--- src/rtl/serial_adder_pkg.sv ---
// Shared types and elaboration-time helpers for the serial_adder block.
package serial_adder_pkg;

    typedef enum logic [0:0] {
        IDLE = 1'b0,
        RUN  = 1'b1
    } state_e;

    function automatic int unsigned calc_steps(input int unsigned width, input int unsigned bpc);
        return width / bpc;
    endfunction

    // Counter must hold 0..STEPS-1; a single-step build still keeps a 1-bit counter.
    function automatic int unsigned calc_cnt_w(input int unsigned width, input int unsigned bpc);
        int unsigned n;
        n = $clog2(calc_steps(width, bpc));
        return (n < 32'd1) ? 32'd1 : n;
    endfunction

    function automatic bit cfg_ok(input int unsigned width, input int unsigned bpc);
        return (width >= 32'd1) && (bpc >= 32'd1) && (bpc <= width) && ((width % bpc) == 32'd0);
    endfunction

endpackage

--- src/rtl/serial_adder_fa_cell.sv ---
// Combinational 1-bit full adder; the per-step ripple chain is built from these.
module fa_cell (
    input  logic a,
    input  logic b,
    input  logic ci,
    output logic s,
    output logic co
);

    assign s  = a ^ b ^ ci;
    assign co = (a & b) | (ci & (a ^ b));

endmodule

--- src/rtl/serial_adder.sv ---
// Multi-cycle adder: BPC bits per clock, LSB first, start/busy/done handshake.
// Optional subtract mode enabled with macro SERIAL_ADDER_ADD_SUB_EN (adds port sub).
module serial_adder
    import serial_adder_pkg::*;
#(
    parameter int unsigned WIDTH = 8,
    parameter int unsigned BPC   = 1
) (
    input  logic             clk,
    input  logic             rst,
    input  logic             start,
    input  logic [WIDTH-1:0] a,
    input  logic [WIDTH-1:0] b,
    input  logic             cin,
`ifdef SERIAL_ADDER_ADD_SUB_EN
    input  logic             sub,
`endif
    output logic             busy,
    output logic             done,
    output logic [WIDTH-1:0] sum,
    output logic             cout,
    output logic             ovf
);

    localparam int unsigned STEPS = calc_steps(WIDTH, BPC);
    localparam int unsigned CNT_W = calc_cnt_w(WIDTH, BPC);
    localparam logic [CNT_W-1:0] LAST_CNT = CNT_W'(STEPS - 32'd1);

    if (!cfg_ok(WIDTH, BPC)) begin : g_cfg_err
        $error("serial_adder: WIDTH must be >= 1 and a multiple of BPC");
    end

    state_e             state_q, state_d;
    logic [CNT_W-1:0]   cnt_q, cnt_d;
    logic [WIDTH-1:0]   a_q, a_d;
    logic [WIDTH-1:0]   b_q, b_d;
    logic               carry_q, carry_d;
    logic [WIDTH-1:0]   sum_q, sum_d;
    logic               cout_q, cout_d;
    logic               ovf_q, ovf_d;
    logic               busy_q, busy_d;
    logic               done_q, done_d;

    logic [BPC:0]       chain_c_s;
    logic [BPC-1:0]     chain_sum_s;
    logic [WIDTH-1:0]   full_s;

    assign chain_c_s[0] = carry_q;

    for (genvar i = 0; i < BPC; i++) begin : g_cell
        fa_cell u_fa (
            .a  (a_q[i]),
            .b  (b_q[i]),
            .ci (chain_c_s[i]),
            .s  (chain_sum_s[i]),
            .co (chain_c_s[i+1])
        );
    end

    // Partial result lives in its own accumulator so sum keeps the previous answer until the last step.
    if (STEPS > 1) begin : g_acc
        logic [WIDTH-BPC-1:0] res_q, res_d;

        assign full_s = {chain_sum_s, res_q};

        // Accumulator next-state: shift this step's bits in from the top while running.
        always_comb begin
            res_d = res_q;
            if (state_q == RUN) begin
                res_d = full_s[WIDTH-1:BPC];
            end else begin
                res_d = res_q;
            end
        end

        // Accumulator register.
        always_ff @(posedge clk or posedge rst) begin
            if (rst) begin
                res_q <= '0;
            end else begin
                res_q <= res_d;
            end
        end
    end else begin : g_no_acc
        assign full_s = chain_sum_s;
    end

    // Next-state and output computation for the IDLE/RUN sequencer.
    always_comb begin
        state_d = state_q;
        cnt_d   = cnt_q;
        a_d     = a_q;
        b_d     = b_q;
        carry_d = carry_q;
        sum_d   = sum_q;
        cout_d  = cout_q;
        ovf_d   = ovf_q;
        busy_d  = busy_q;
        done_d  = 1'b0;
        case (state_q)
            IDLE: begin
                if (start) begin
                    state_d = RUN;
                    busy_d  = 1'b1;
                    cnt_d   = '0;
                    a_d     = a;
`ifdef SERIAL_ADDER_ADD_SUB_EN
                    // Subtract as a + ~b + 1; cin is ignored in this mode.
                    if (sub) begin
                        b_d     = ~b;
                        carry_d = 1'b1;
                    end else begin
                        b_d     = b;
                        carry_d = cin;
                    end
`else
                    b_d     = b;
                    carry_d = cin;
`endif
                end else begin
                    busy_d = 1'b0;
                end
            end
            RUN: begin
                a_d     = a_q >> BPC;
                b_d     = b_q >> BPC;
                carry_d = chain_c_s[BPC];
                if (cnt_q == LAST_CNT) begin
                    state_d = IDLE;
                    busy_d  = 1'b0;
                    done_d  = 1'b1;
                    cnt_d   = '0;
                    sum_d   = full_s;
                    cout_d  = chain_c_s[BPC];
                    ovf_d   = chain_c_s[BPC] ^ chain_c_s[BPC-1];
                end else begin
                    cnt_d = cnt_q + CNT_W'(1);
                end
            end
            default: begin
                state_d = IDLE;
                busy_d  = 1'b0;
            end
        endcase
    end

    // Sequencer, operand and result registers.
    always_ff @(posedge clk or posedge rst) begin
        if (rst) begin
            state_q <= IDLE;
            cnt_q   <= '0;
            a_q     <= '0;
            b_q     <= '0;
            carry_q <= 1'b0;
            sum_q   <= '0;
            cout_q  <= 1'b0;
            ovf_q   <= 1'b0;
            busy_q  <= 1'b0;
            done_q  <= 1'b0;
        end else begin
            state_q <= state_d;
            cnt_q   <= cnt_d;
            a_q     <= a_d;
            b_q     <= b_d;
            carry_q <= carry_d;
            sum_q   <= sum_d;
            cout_q  <= cout_d;
            ovf_q   <= ovf_d;
            busy_q  <= busy_d;
            done_q  <= done_d;
        end
    end

    assign busy = busy_q;
    assign done = done_q;
    assign sum  = sum_q;
    assign cout = cout_q;
    assign ovf  = ovf_q;

endmodule

--- config.mk ---
export PLATFORM = asap7
export DESIGN_NAME = serial_adder
export DESIGN_NICKNAME = d
export VERILOG_FILES = /design/src/rtl/serial_adder_pkg.sv /design/src/rtl/serial_adder_fa_cell.sv /design/src/rtl/serial_adder.sv
export SDC_FILE = /design/constraint.sdc
export NUM_CORES = 1
export LEC_CHECK = 0
export BUFFER_PORTS_ARGS = -buffer_cell BUFx2_ASAP7_75t_R
export CAP_MARGIN = 20
export CORE_UTILIZATION = 40
export CORNER = WC
export DETAILED_ROUTE_END_ITERATION = 6
export SLEW_MARGIN = 20
export SYNTH_ARGS = -nofsm -noshare
export SYNTH_HDL_FRONTEND = slang
export SYNTH_SLANG_ARGS = --single-unit
--- constraint.sdc ---
# times in ps, capacitances in fF
create_clock -name clk -period 584 [get_ports clk]
set_input_delay 58.4 -clock clk [delete_from_list [all_inputs] [get_ports clk]]
set_output_delay 58.4 -clock clk [all_outputs]
set_load 2 [all_outputs]
### After elaboration in Yosys (flattened, before gate mapping)

Cells that the tools add are included.
Widths: inputs -> output; s select.

| storage, ports and cells | value |
|---|---|
| register bits | 40 |
| input port bits | 20 |
| output and inout port bits | 12 |
| logic and storage cells | 39 |

| cells by class | value |
|---|---|
| $add $sub $neg | 1 |
| equal/unequal tests | 3 |
| muxes and demuxes | 16 |
| bitwise operators | 7 |
| reduce and logical (&&, ||, !) cells | 1 |

Operators by type and width:

| operator | number |
|---|---|
| $pmux 8 s2 | 2 |
| $mux 8 | 2 |
| $mux 1 | 6 |
| $mux 3 | 2 |
| $pmux 1 s2 | 3 |
| $pmux 3 s2 | 1 |
| $add 3x1->3 const B | 1 |
| $eq 3x3->1 const B | 1 |
| $xor 1x1->1 | 3 |
| $and 1x1->1 | 2 |
| $ne 2x1->1 const B | 1 |
| $ne 2x2->1 const B | 1 |
| $reduce_and 2->1 | 1 |
| $not 1->1 | 1 |
| $or 1x1->1 | 1 |

### Logic depth before layout (Yosys ltp)

Gate-level depths: netlist of run 1.

| depth | value |
|---|---|
| word-level depth | 4 |
| depth in mapped cells | 5 |
| depth with buffers taken out | 5 |

### Modules after synthesis

From an unflattened synthesis of run 1, not the netlist that was laid out.

| unflattened totals | value |
|---|---|
| cell total of the unflattened synthesis | 182 |
| area, all modules | 27.892 um2 |

Modules (own cells, without submodules):

| module | times used | cells each | area an instance (um2) | sequential area each (um2) |
|---|---|---|---|---|
| serial_adder | 1 | 179 | 27.542 | 15.163 |
| fa_cell | 1 | 3 | 0.350 | 0.000 |

### Least setup slack after synthesis of run 1

No wires, ideal clock.

| timing path | value |
|---|---|
| path type | reg2reg |
| start point | register carry_q |
| end point | register sum_q[7] (netlist: sum[7]) |
| setup time | 34.1 ps |
| arrival time | 292.1 ps |
| required time | 549.9 ps |
| setup slack | 257.7 ps |
| stages on the path, launching flop included | 6 |
| path buffers | 0 |
| period minus slack after synthesis | 326.3 ps |
| cell sequence | DFFASRHQNx1 -> INVx1 -> FAx1 -> INVx1 -> OR2x2 -> OA21x2 |

| on the way | value |
|---|---|
| longest elaborated chain between the ends | 1 |

RTL lines:

| item | RTL line | text |
|---|---|---|
| start, declared | serial_adder.sv:37 | `logic carry_q, carry_d;` |
| start signal, assigned | serial_adder.sv:165 | `carry_q <= carry_d;` |
| $xor 1x1->1 | serial_adder_fa_cell.sv:10 | `assign s = a ^ b ^ ci;` |
| end signal, assigned | serial_adder.sv:166 | `sum_q <= sum_d;` |
| end, declared | serial_adder.sv:38 | `logic [WIDTH-1:0] sum_q, sum_d;` |

No other way between the ends.
A chain may end at the register's enable or synchronous reset.

### Final worst setup path of run 1

| timing path | value |
|---|---|
| start point | register cnt_q[0] |
| end point | register sum_q[3] (netlist: sum[3]) |

| on the way | value |
|---|---|
| longest elaborated chain between the ends | 2 |

RTL lines:

| item | RTL line | text |
|---|---|---|
| start, declared | serial_adder.sv:34 | `logic [CNT_W-1:0] cnt_q, cnt_d;` |
| start signal, assigned | serial_adder.sv:162 | `cnt_q <= cnt_d;` |
| $eq 3x3->1 | serial_adder.sv:128 | `if (cnt_q == LAST_CNT) begin` |
| $reduce_and 2->1 (no line) | - |  |

No other way between the ends.

==> impl_metrics.json, run 1 <==
{
  "synthCells": 178,
  "cts.path.max_buffers": 2,
  "insertion_delay_ps": 79,
  "vias": 1749,
  "grt_max_degree": 34,
  "finalSetupViolCount": 0,
  "core-area_um2": 66.9,
  "relSlewSlack_pct": 35.4,
  "hold_viol": 0,
  "synth_seq_cells": 40,
  "start_kind": "flop",
  "syn_area_per_cell_um2": 0.156,
  "place_ws_ps": 163,
  "io_pins": 32,
  "initialDrtViolationCount": 60,
  "die_y_um": 10.3,
  "design_area_um2": 33.2,
  "worstSetupPathType": "reg2reg",
  "antenna_cells": 0,
  "drcViolationCount": 0,
  "max_cap_violations": 0,
  "whs_ps": 9.93,
  "postPlaceCellArea_um2": 32.4,
  "rows": 30,
  "p_leak_uw": 0.275,
  "yosysSeqAreaShare_pct": 54.8,
  "synth_cell_types": 21,
  "die_area_um2": 106,
  "setup_slack_ps": 158,
  "nets": 264,
  "cts.repair.resized": 0,
  "cp-end-kind": "flop",
  "start_util_pct": 41.4,
  "setup_tns_ps": 0,
  "fmax_mhz": 2350,
  "grt_pass1_vias": 1633,
  "finalPower_uw": 285,
  "areaGrowthSynthToFinish_pct": 19.7,
  "clockRootBuffer": "BUFx2",
  "wl_um": 435,
  "place_congestion": 0.514,
  "hold_class": "in2async",
  "cts_sinks": 40,
  "cts_hold_buf": 0,
  "die_x_um": 10.3,
  "grt-ovfl-total": 0,
  "synth_area_um2": 27.7,
  "layout-drive-gt1-share_pct": 35.7,
  "cp.required_ps": 637,
  "hpwlAfterDp_um": 309,
  "clkTransAtPathRegs_ps": 56,
  "min_period_ps": 426,
  "final_max_slew_viol_count": 0,
  "period_share_pct": 72.9,
  "track_usage_pct": 5.32,
  "cts_tree": "done",
  "arrival_ps": 479,
  "cts_made_buffers": 5,
  "firstDrtPassIters": 2,
  "rsz0062_at_grt": "false",
  "wl_per_cell_um": 1.43,
  "cts_setup_buffers": 0,
  "htree_levels": 2,
  "status": "finished clean",
  "powerDensity_nw_per_um2": 8580,
  "via_per_inst": 5.75,
  "synth-warning-count": 1,
  "numPortBuffers": 31,
  "skew_ps": 7.35,
  "ant_nets": 0,
  "grt_pass1_wl_um": 743,
  "max-vdd-ir-drop_mv": 1.92,
  "cp_max_fo": 13,
  "worst_pin_slew_ps": 207
}
critical path, cell delays in order, from the launching register on:
cell and delay (ps):
DFFASRHQNx1 127, OR4x1 113, INVx1 100, OA21x2 59
cell usage in the layout (no fill, tap or decap), types with 2 or more instances in the layout:
master       synthesis  final
DFFASRHQNx1         40     40
TIEHIx1              1     40
BUFx2               10     39
NAND2x1             25     25
INVx1               25     23
AOI21x1             20     20
OA211x2             18     18
OA21x2              13     13
AND2x2               5      5
OR2x2                5      5
INVx2                0      2
XNOR2x2              2      2
AND3x1               2      2
AO21x1               2      2
registers in the layout, indices dropped and copies added, names as in the netlist:
register / count
busy: 1
b_q: 8
carry_q: 1
a_q: 8
state_q: 1
sum: 8
cout: 1
ovf: 1
g_acc.res_q: 7
done: 1
cnt_q: 3
path summary, 6_finish.rpt:
| check | from | endpoint | slack (ps) | depth (start not counted) |
|---|---|---|---|---|
| worst max-delay path | cnt_q[0] | sum[3] | 158 | 3 |
| worst min-delay path | rst | b_q[1] | 10 | 2 |
| worst max register to register | cnt_q[0] | sum[3] | 158 | 3 |
| worst min register to register | b_q[4] | b_q[3] | 71 | 1 |
| max in group asynchronous | rst | b_q[4] | 427 | 3 |
| min in group clk | b[7] | b_q[7] | 17 | 2 |
metrics by stage:
step           cells  utilization (%)
6_report         304             49.5
5_1_grt          304             49.5
4_1_cts          304             49.5
3_5_place_dp     296             48.5
3_3_place_gp     296             48.5
2_1_floorplan    217                -
cell usage after synthesis:
cell type    instances  share of area, %
NOR2x1               1              0.32
OAI21x1              1              0.42
BUFx6f               1              0.53
DFFASRHQNx1         40                55
AND3x1               2              0.63
FAx1                 1              0.74
OR2x2                5               1.6
AND2x2               5               1.6
INVx1               25               3.9
BUFx3                3              0.95
NAND2x1             25               7.9
OA211x2             18               7.6
XNOR2x2              2               1.2
AOI21x1             20               8.4
OA21x2              13               4.8
TIEHIx1              1              0.16
OR4x1                1              0.37
OR3x1                1              0.32
AO21x1               2              0.63
XOR2x2               1              0.58
BUFx2               10               2.6
cells by family (layout without fill, tap and decap cells):
logic type | count (synthesis) | after routing | share of synthesized area [%]
and+or+nand+nor | 40 | 40 | 12.7
AOI/OAI and AO/OA | 54 | 54 | 21.9
other | 1 | 40 | 0.158
DFF | 40 | 40 | 54.8
xor gates and xnor gates | 3 | 3 | 1.74
buffers and inverters | 39 | 66 | 8.06
adders and majority gates | 1 | 1 | 0.737
power by group:
group	internal (uW)	total [uW]	switching (uW)
combinational	62.5	121	58.4
sequential	109	129	19.7
clock	14.4	34.8	20.4
cell type report:
| class | instances | area [um2] |
|---|---|---|
| sequential | 40 | 15.2 |
| multi-input combinational | 98 | 10.2 |
| tie | 40 | 1.75 |
| tap | 60 | 1.75 |
| timing repair buffer | 33 | 2.41 |
| clock buffer | 7 | 0.642 |
| clock inverter | 1 | 0.0729 |
| fill | 362 | 33.8 |
| inverter | 25 | 1.12 |
per-layer routing:
layer | GRT usage, % | up-vias | share of wire, % | wire (um)
M1 | - | 658 | - | -
M2 | 12.0 | 984 | 42 | 182
M3 | 9.72 | 83 | 46 | 199
M4 | 2.10 | 24 | 6.7 | 29
M5 | 2.38 | 0 | 5.3 | 23
M6 | 0 | 0 | 0 | 0
M7 | 0 | - | 0 | 0
Power figures use the tool's default switching activity.
==> run 2: changes to the inputs <==
- clock period: 584 -> 410 ps (I/O delays scaled with it)
==> run 2 against run 1 <==
  * Sequential share of layout area is 0.46 points lower
  * Critical path depth stayed put
  * Cell count up 1.3%
  * Count of clock-buffer cells in the layout down 2
  * Sequential cell count stayed put
  * Die area stayed put
  * Largest power group unchanged
==> impl_metrics.json, run 2 (synthesis results as in run 1) <==
{
  "status": "finished clean",
  "cts_tree": "done",
  "skew_ps": 7.39,
  "cp-end-kind": "flop",
  "finalSetupViolCount": 0,
  "htree_levels": 2,
  "numPortBuffers": 31,
  "relSlewSlack_pct": 54.9,
  "hold_viol": 0,
  "die_x_um": 10.3,
  "crit_buf_inv": 1,
  "r2r_slack_ps": 52,
  "cts_sinks": 40,
  "timing.rr.end": "sum[3]",
  "max-vdd-ir-drop_mv": 2.23,
  "dp_cells": 300,
  "areaGrowthSynthToFinish_pct": 21.0,
  "cp.required_ps": 459,
  "start_util_pct": 41.4,
  "layout-drive-gt1-share_pct": 36.7,
  "final_cell_mix": "BUFx2, DFFASRHQNx1, TIEHIx1",
  "cts.path.max_buffers": 2,
  "nFillCells": 398,
  "busiest_layer": "M2",
  "via_per_inst": 5.70,
  "drcViolationCount": 0,
  "cts_setup_buffers": 0,
  "wl_um": 426,
  "critPathTopFamily": "flip-flops",
  "rr_startpoint": "cnt_q[0]",
  "antenna_cells": 0,
  "grt-ovfl-total": 0,
  "grt_pass1_vias": 1616,
  "nets": 271,
  "final_max_slew_viol_count": 0,
  "critical_path.cell_chain": "OR4x1, INVx1, OA21x2",
  "ant_nets": 0,
  "finalPower_uw": 394,
  "max_stage_delay_ps": 127,
  "wl_per_cell_um": 1.38,
  "seqCellArea_um2": 15.2,
  "die_y_um": 10.3,
  "grt_pass1_wl_um": 721,
  "arrival_ps": 407,
  "setup_tns_ps": 0,
  "core-area_um2": 66.9,
  "rsz0062_at_grt": "false",
  "die_area_um2": 106,
  "cp_max_fo": 11,
  "insertion_delay_ps": 76,
  "design_area_um2": 33.5,
  "initialDrtViolationCount": 37,
  "firstDrtPassIters": 4,
  "worst_pin_slew_ps": 144,
  "worstSetupPathType": "reg2reg",
  "hold_class": "in2async",
  "max_cap_violations": 0,
  "cts_made_buffers": 5,
  "powerDensity_nw_per_um2": 11800,
  "ff2ff_path_depth": 3,
  "period_share_pct": 87.3,
  "p_leak_uw": 0.283,
  "instances_no_fill": 308,
  "io_pins": 32,
  "clockRootBuffer": "BUFx2",
  "clkTransAtPathRegs_ps": 49,
  "cp_slowest_cell": "DFFASRHQNx1",
  "start_kind": "flop",
  "grt_max_degree": 22,
  "multi_input_area_um2": 10.2,
  "m3_usage_pct": 9.67,
  "min_period_ps": 358,
  "hpwlAfterDp_um": 315,
  "vias": 1755,
  "fmax_mhz": 2790,
  "place_congestion": 0.523,
  "rows": 30,
  "m2_usage_pct": 11.4,
  "grtUsagem4_pct": 2.02,
  "track_usage_pct": 5.26,
  "postPlaceCellArea_um2": 32.9,
  "final_common_cell": "BUFx2"
}
[run 2: repair_timing]
action | in CTS | in global routing
setup endpoints to repair | 0 | 0
gates resized for setup | 0 | 0
hold buffers | 1 | 2
endpoints found under the hold margin | 19 | 2
[run 2: how the worst max path moves through the flow]
stage	end	slack (ps)	from	depth (start not counted)
6_report	sum[3]	52	cnt_q[0]	3
5_1_grt	ovf	40	cnt_q[0]	3
4_1_cts	sum[5]	48	cnt_q[0]	3
3_5_place_dp	sum[5]	57	cnt_q[0]	3
3_3_place_gp	sum[7]	60	carry_q	5
2_1_floorplan	sum[7]	84	carry_q	5
[run 2: cell type report]
| type | count | share of cell area [%] |
|---|---|---|
| Sequential cell | 40 | 45.3 |
| Multi-Input combinational cell | 98 | 30.6 |
| Timing Repair Buffer | 40 | 9.23 |
| Tap cell | 60 | 5.22 |
| Tie cell | 40 | 5.22 |
| Inverter | 25 | 3.35 |
| Clock buffer | 5 | 1.09 |
[run 2: report_power, final]
part           internal (uW)  total [uW]  switching, uW  leakage (uW)
clock                   9.85        34.8           24.9       0.00471
sequential               155         183           28.1        0.0985
combinational           91.7         176           83.6         0.180
[run 2: worst reg2reg max path, delay by kind of cell, from the launching register on]
family	cells	stage delay [ps]
AO/OA/AOI/OAI	1	59
buffers and inverters	1	73
flip-flops	1	127
AND/OR/NAND/NOR	1	71
[run 2: routing by layer]
metal | wire length, um | share of wire [%] | vias up
M6 | 0 | 0 | 0
M5 | 27 | 6.3 | 0
M7 | 0 | 0 | -
M1 | - | - | 669
M3 | 205 | 48 | 69
M4 | 25 | 5.9 | 26
M2 | 167 | 39 | 991
[run 2: stage by stage]
| step | util [%] | hold slack (ps) | setup slack, ps |
|---|---|---|---|
| 2_1_floorplan | - | 75.9 | 83.7 |
| 3_3_place_gp | 49.2 | 79.1 | 60.3 |
| 3_5_place_dp | 49.2 | 79.7 | 56.6 |
| 4_1_cts | 49.8 | 0.216 | 48.3 |
| 5_1_grt | 50.0 | 7.32 | 40.2 |
| 6_report | 50.0 | 10.1 | 51.9 |
==> run 3: changes to the inputs <==
- MAX_ROUTING_LAYER: unset -> M5
==> run 3 against run 2 <==
  * Setup slack worse by 2.0 ps
  * Cell count unchanged
  * Sequential power about the same
  * Non-clock buffer count unchanged
  * Global-route usage up 1.6 points
  * Clock power up 1%
  * Via count down 0.91%
  * Register-to-register slack worse by 2 ps
  * Critical path depth unchanged
  * Final area unchanged
  * Routed wire length up 2.3%
  * Largest power group unchanged
==> impl_metrics.json, run 3 (synthesis results as in run 1) <==
{
  "htree_levels": 2,
  "status": "finished clean",
  "rows": 30,
  "via_per_inst": 5.65,
  "finalSetupViolCount": 0,
  "io_pins": 32,
  "die_area_um2": 106,
  "die_x_um": 10.3,
  "design_area_um2": 33.5,
  "finalPower_uw": 394,
  "fin_util_pct": 50.0,
  "rsz0062_at_grt": "false",
  "ff2ff_path_depth": 3,
  "layout-drive-gt1-share_pct": 36.7,
  "cts_tree": "done",
  "final_common_cell": "BUFx2",
  "wl_um": 436,
  "fmax_mhz": 2780,
  "multi_input_area_um2": 10.2,
  "power_frac_seq_pct": 46.5,
  "start_kind": "flop",
  "max_stage_delay_ps": 125,
  "whs_ps": 9.27,
  "start_util_pct": 41.4,
  "cts_sinks": 40,
  "cts.path.max_buffers": 2,
  "min_period_ps": 360,
  "relSlewSlack_pct": 53.3,
  "cts_setup_buffers": 0,
  "nets": 271,
  "pwr-share-clk_pct": 8.9,
  "antenna_cells": 0,
  "nFillCells": 389,
  "initialDrtViolationCount": 65,
  "cts.repair.resized": 0,
  "firstDrtPassIters": 3,
  "grt_pass1_wl_um": 733,
  "final_cell_mix": "BUFx2, DFFASRHQNx1, TIEHIx1",
  "period_share_pct": 87.8,
  "grt_pass1_vias": 1599,
  "worst_pin_slew_ps": 149,
  "hold_viol": 0,
  "power_frac_comb_pct": 44.6,
  "arrival_ps": 410,
  "p_leak_uw": 0.283,
  "critical_path.cell_chain": "OR4x1, INVx1, OA21x2",
  "postPlaceCellArea_um2": 32.9,
  "clkTransAtPathRegs_ps": 51,
  "areaGrowthSynthToFinish_pct": 21.0,
  "cts_hold_buf": 3,
  "max-vdd-ir-drop_mv": 2.23,
  "cp_slowest_cell": "DFFASRHQNx1",
  "switchingPower_uw": 137,
  "p_int_uw": 257,
  "swShare_pct": 34.7,
  "track_usage_pct": 6.87,
  "seqCellArea_um2": 15.2,
  "final_max_slew_viol_count": 0,
  "powerDensity_nw_per_um2": 11800,
  "die_y_um": 10.3,
  "max_cap_violations": 0,
  "hold_class": "in2async",
  "grt-ovfl-total": 0,
  "vias": 1739,
  "hpwlAfterDp_um": 315,
  "insertion_delay_ps": 78,
  "numPortBuffers": 31,
  "skew_ps": 8.26,
  "drcViolationCount": 0,
  "grt_max_degree": 22,
  "cp-end-kind": "flop",
  "cp_max_fo": 11,
  "worstSetupPathType": "reg2reg",
  "ant_nets": 0,
  "cp.required_ps": 459,
  "setup_tns_ps": 0,
  "place_congestion": 0.528,
  "cts_made_buffers": 5,
  "clockRootBuffer": "BUFx2",
  "core-area_um2": 66.9,
  "wl_per_cell_um": 1.42
}
[run 3: cell counts in the layout (fill, tap and decap cells not counted)]
Identical to the previous run, type by type.
[run 3: area by class of cell]
cell class                 count  area share (%)
sequential                    40            45.3
tie                           40            5.22
timing repair buffer          40            9.23
tap                           60            5.22
inverter                      25            3.35
multi-input combinational     98            30.6
clock buffer                   5            1.09
[run 3: power by group through the flow]
stage / sequential [uW] / clock [uW] / combinational [uW]
finish: 183 / 35.2 / 175
global route: 186 / 38.5 / 186
CTS: 183 / 36.5 / 178
detailed placement: 186 / 0 / 177
global placement: 186 / 0 / 176
floorplan: 183 / 0 / 152
[run 3: through the flow]
stage,std cells,setup WS (ps)
CTS,308,48.5
finish,308,50.0
detailed placement,300,56.7
global placement,300,60.3
global route,308,34.9
floorplan,217,83.7
[run 3: final timing paths]
| path | startpoint | to | slack (ps) |
|---|---|---|---|
| setup reg to reg | cnt_q[0] | sum[5] | 50 |
| max in group asynchronous | rst | a_q[7] | 270 |
| hold reg to reg | a_q[2] | a_q[1] | 76 |
| hold / removal | rst | b_q[1] | 9 |
| min in group clk | b[4] | b_q[4] | 13 |
| setup / recovery | cnt_q[0] | sum[5] | 50 |
[run 3: critical path, delay by kind of cell (launching register included)]
kind | cells | cell delay [ps]
compound gates | 1 | 59
buf+inv | 1 | 75
flops | 1 | 125
simple gates | 1 | 71
[run 3: per-layer routing]
layer / GRT usage, % / part of all wire [%] / wire length, um / up-vias
M1: - / - / - / 669
M6: - / 0 / 0 / 0
M7: - / 0 / 0 / -
M5: 2.26 / 4.6 / 20 / 0
M3: 9.58 / 49 / 215 / 62
M4: 2.13 / 5.3 / 23 / 26
M2: 12.1 / 41 / 177 / 982
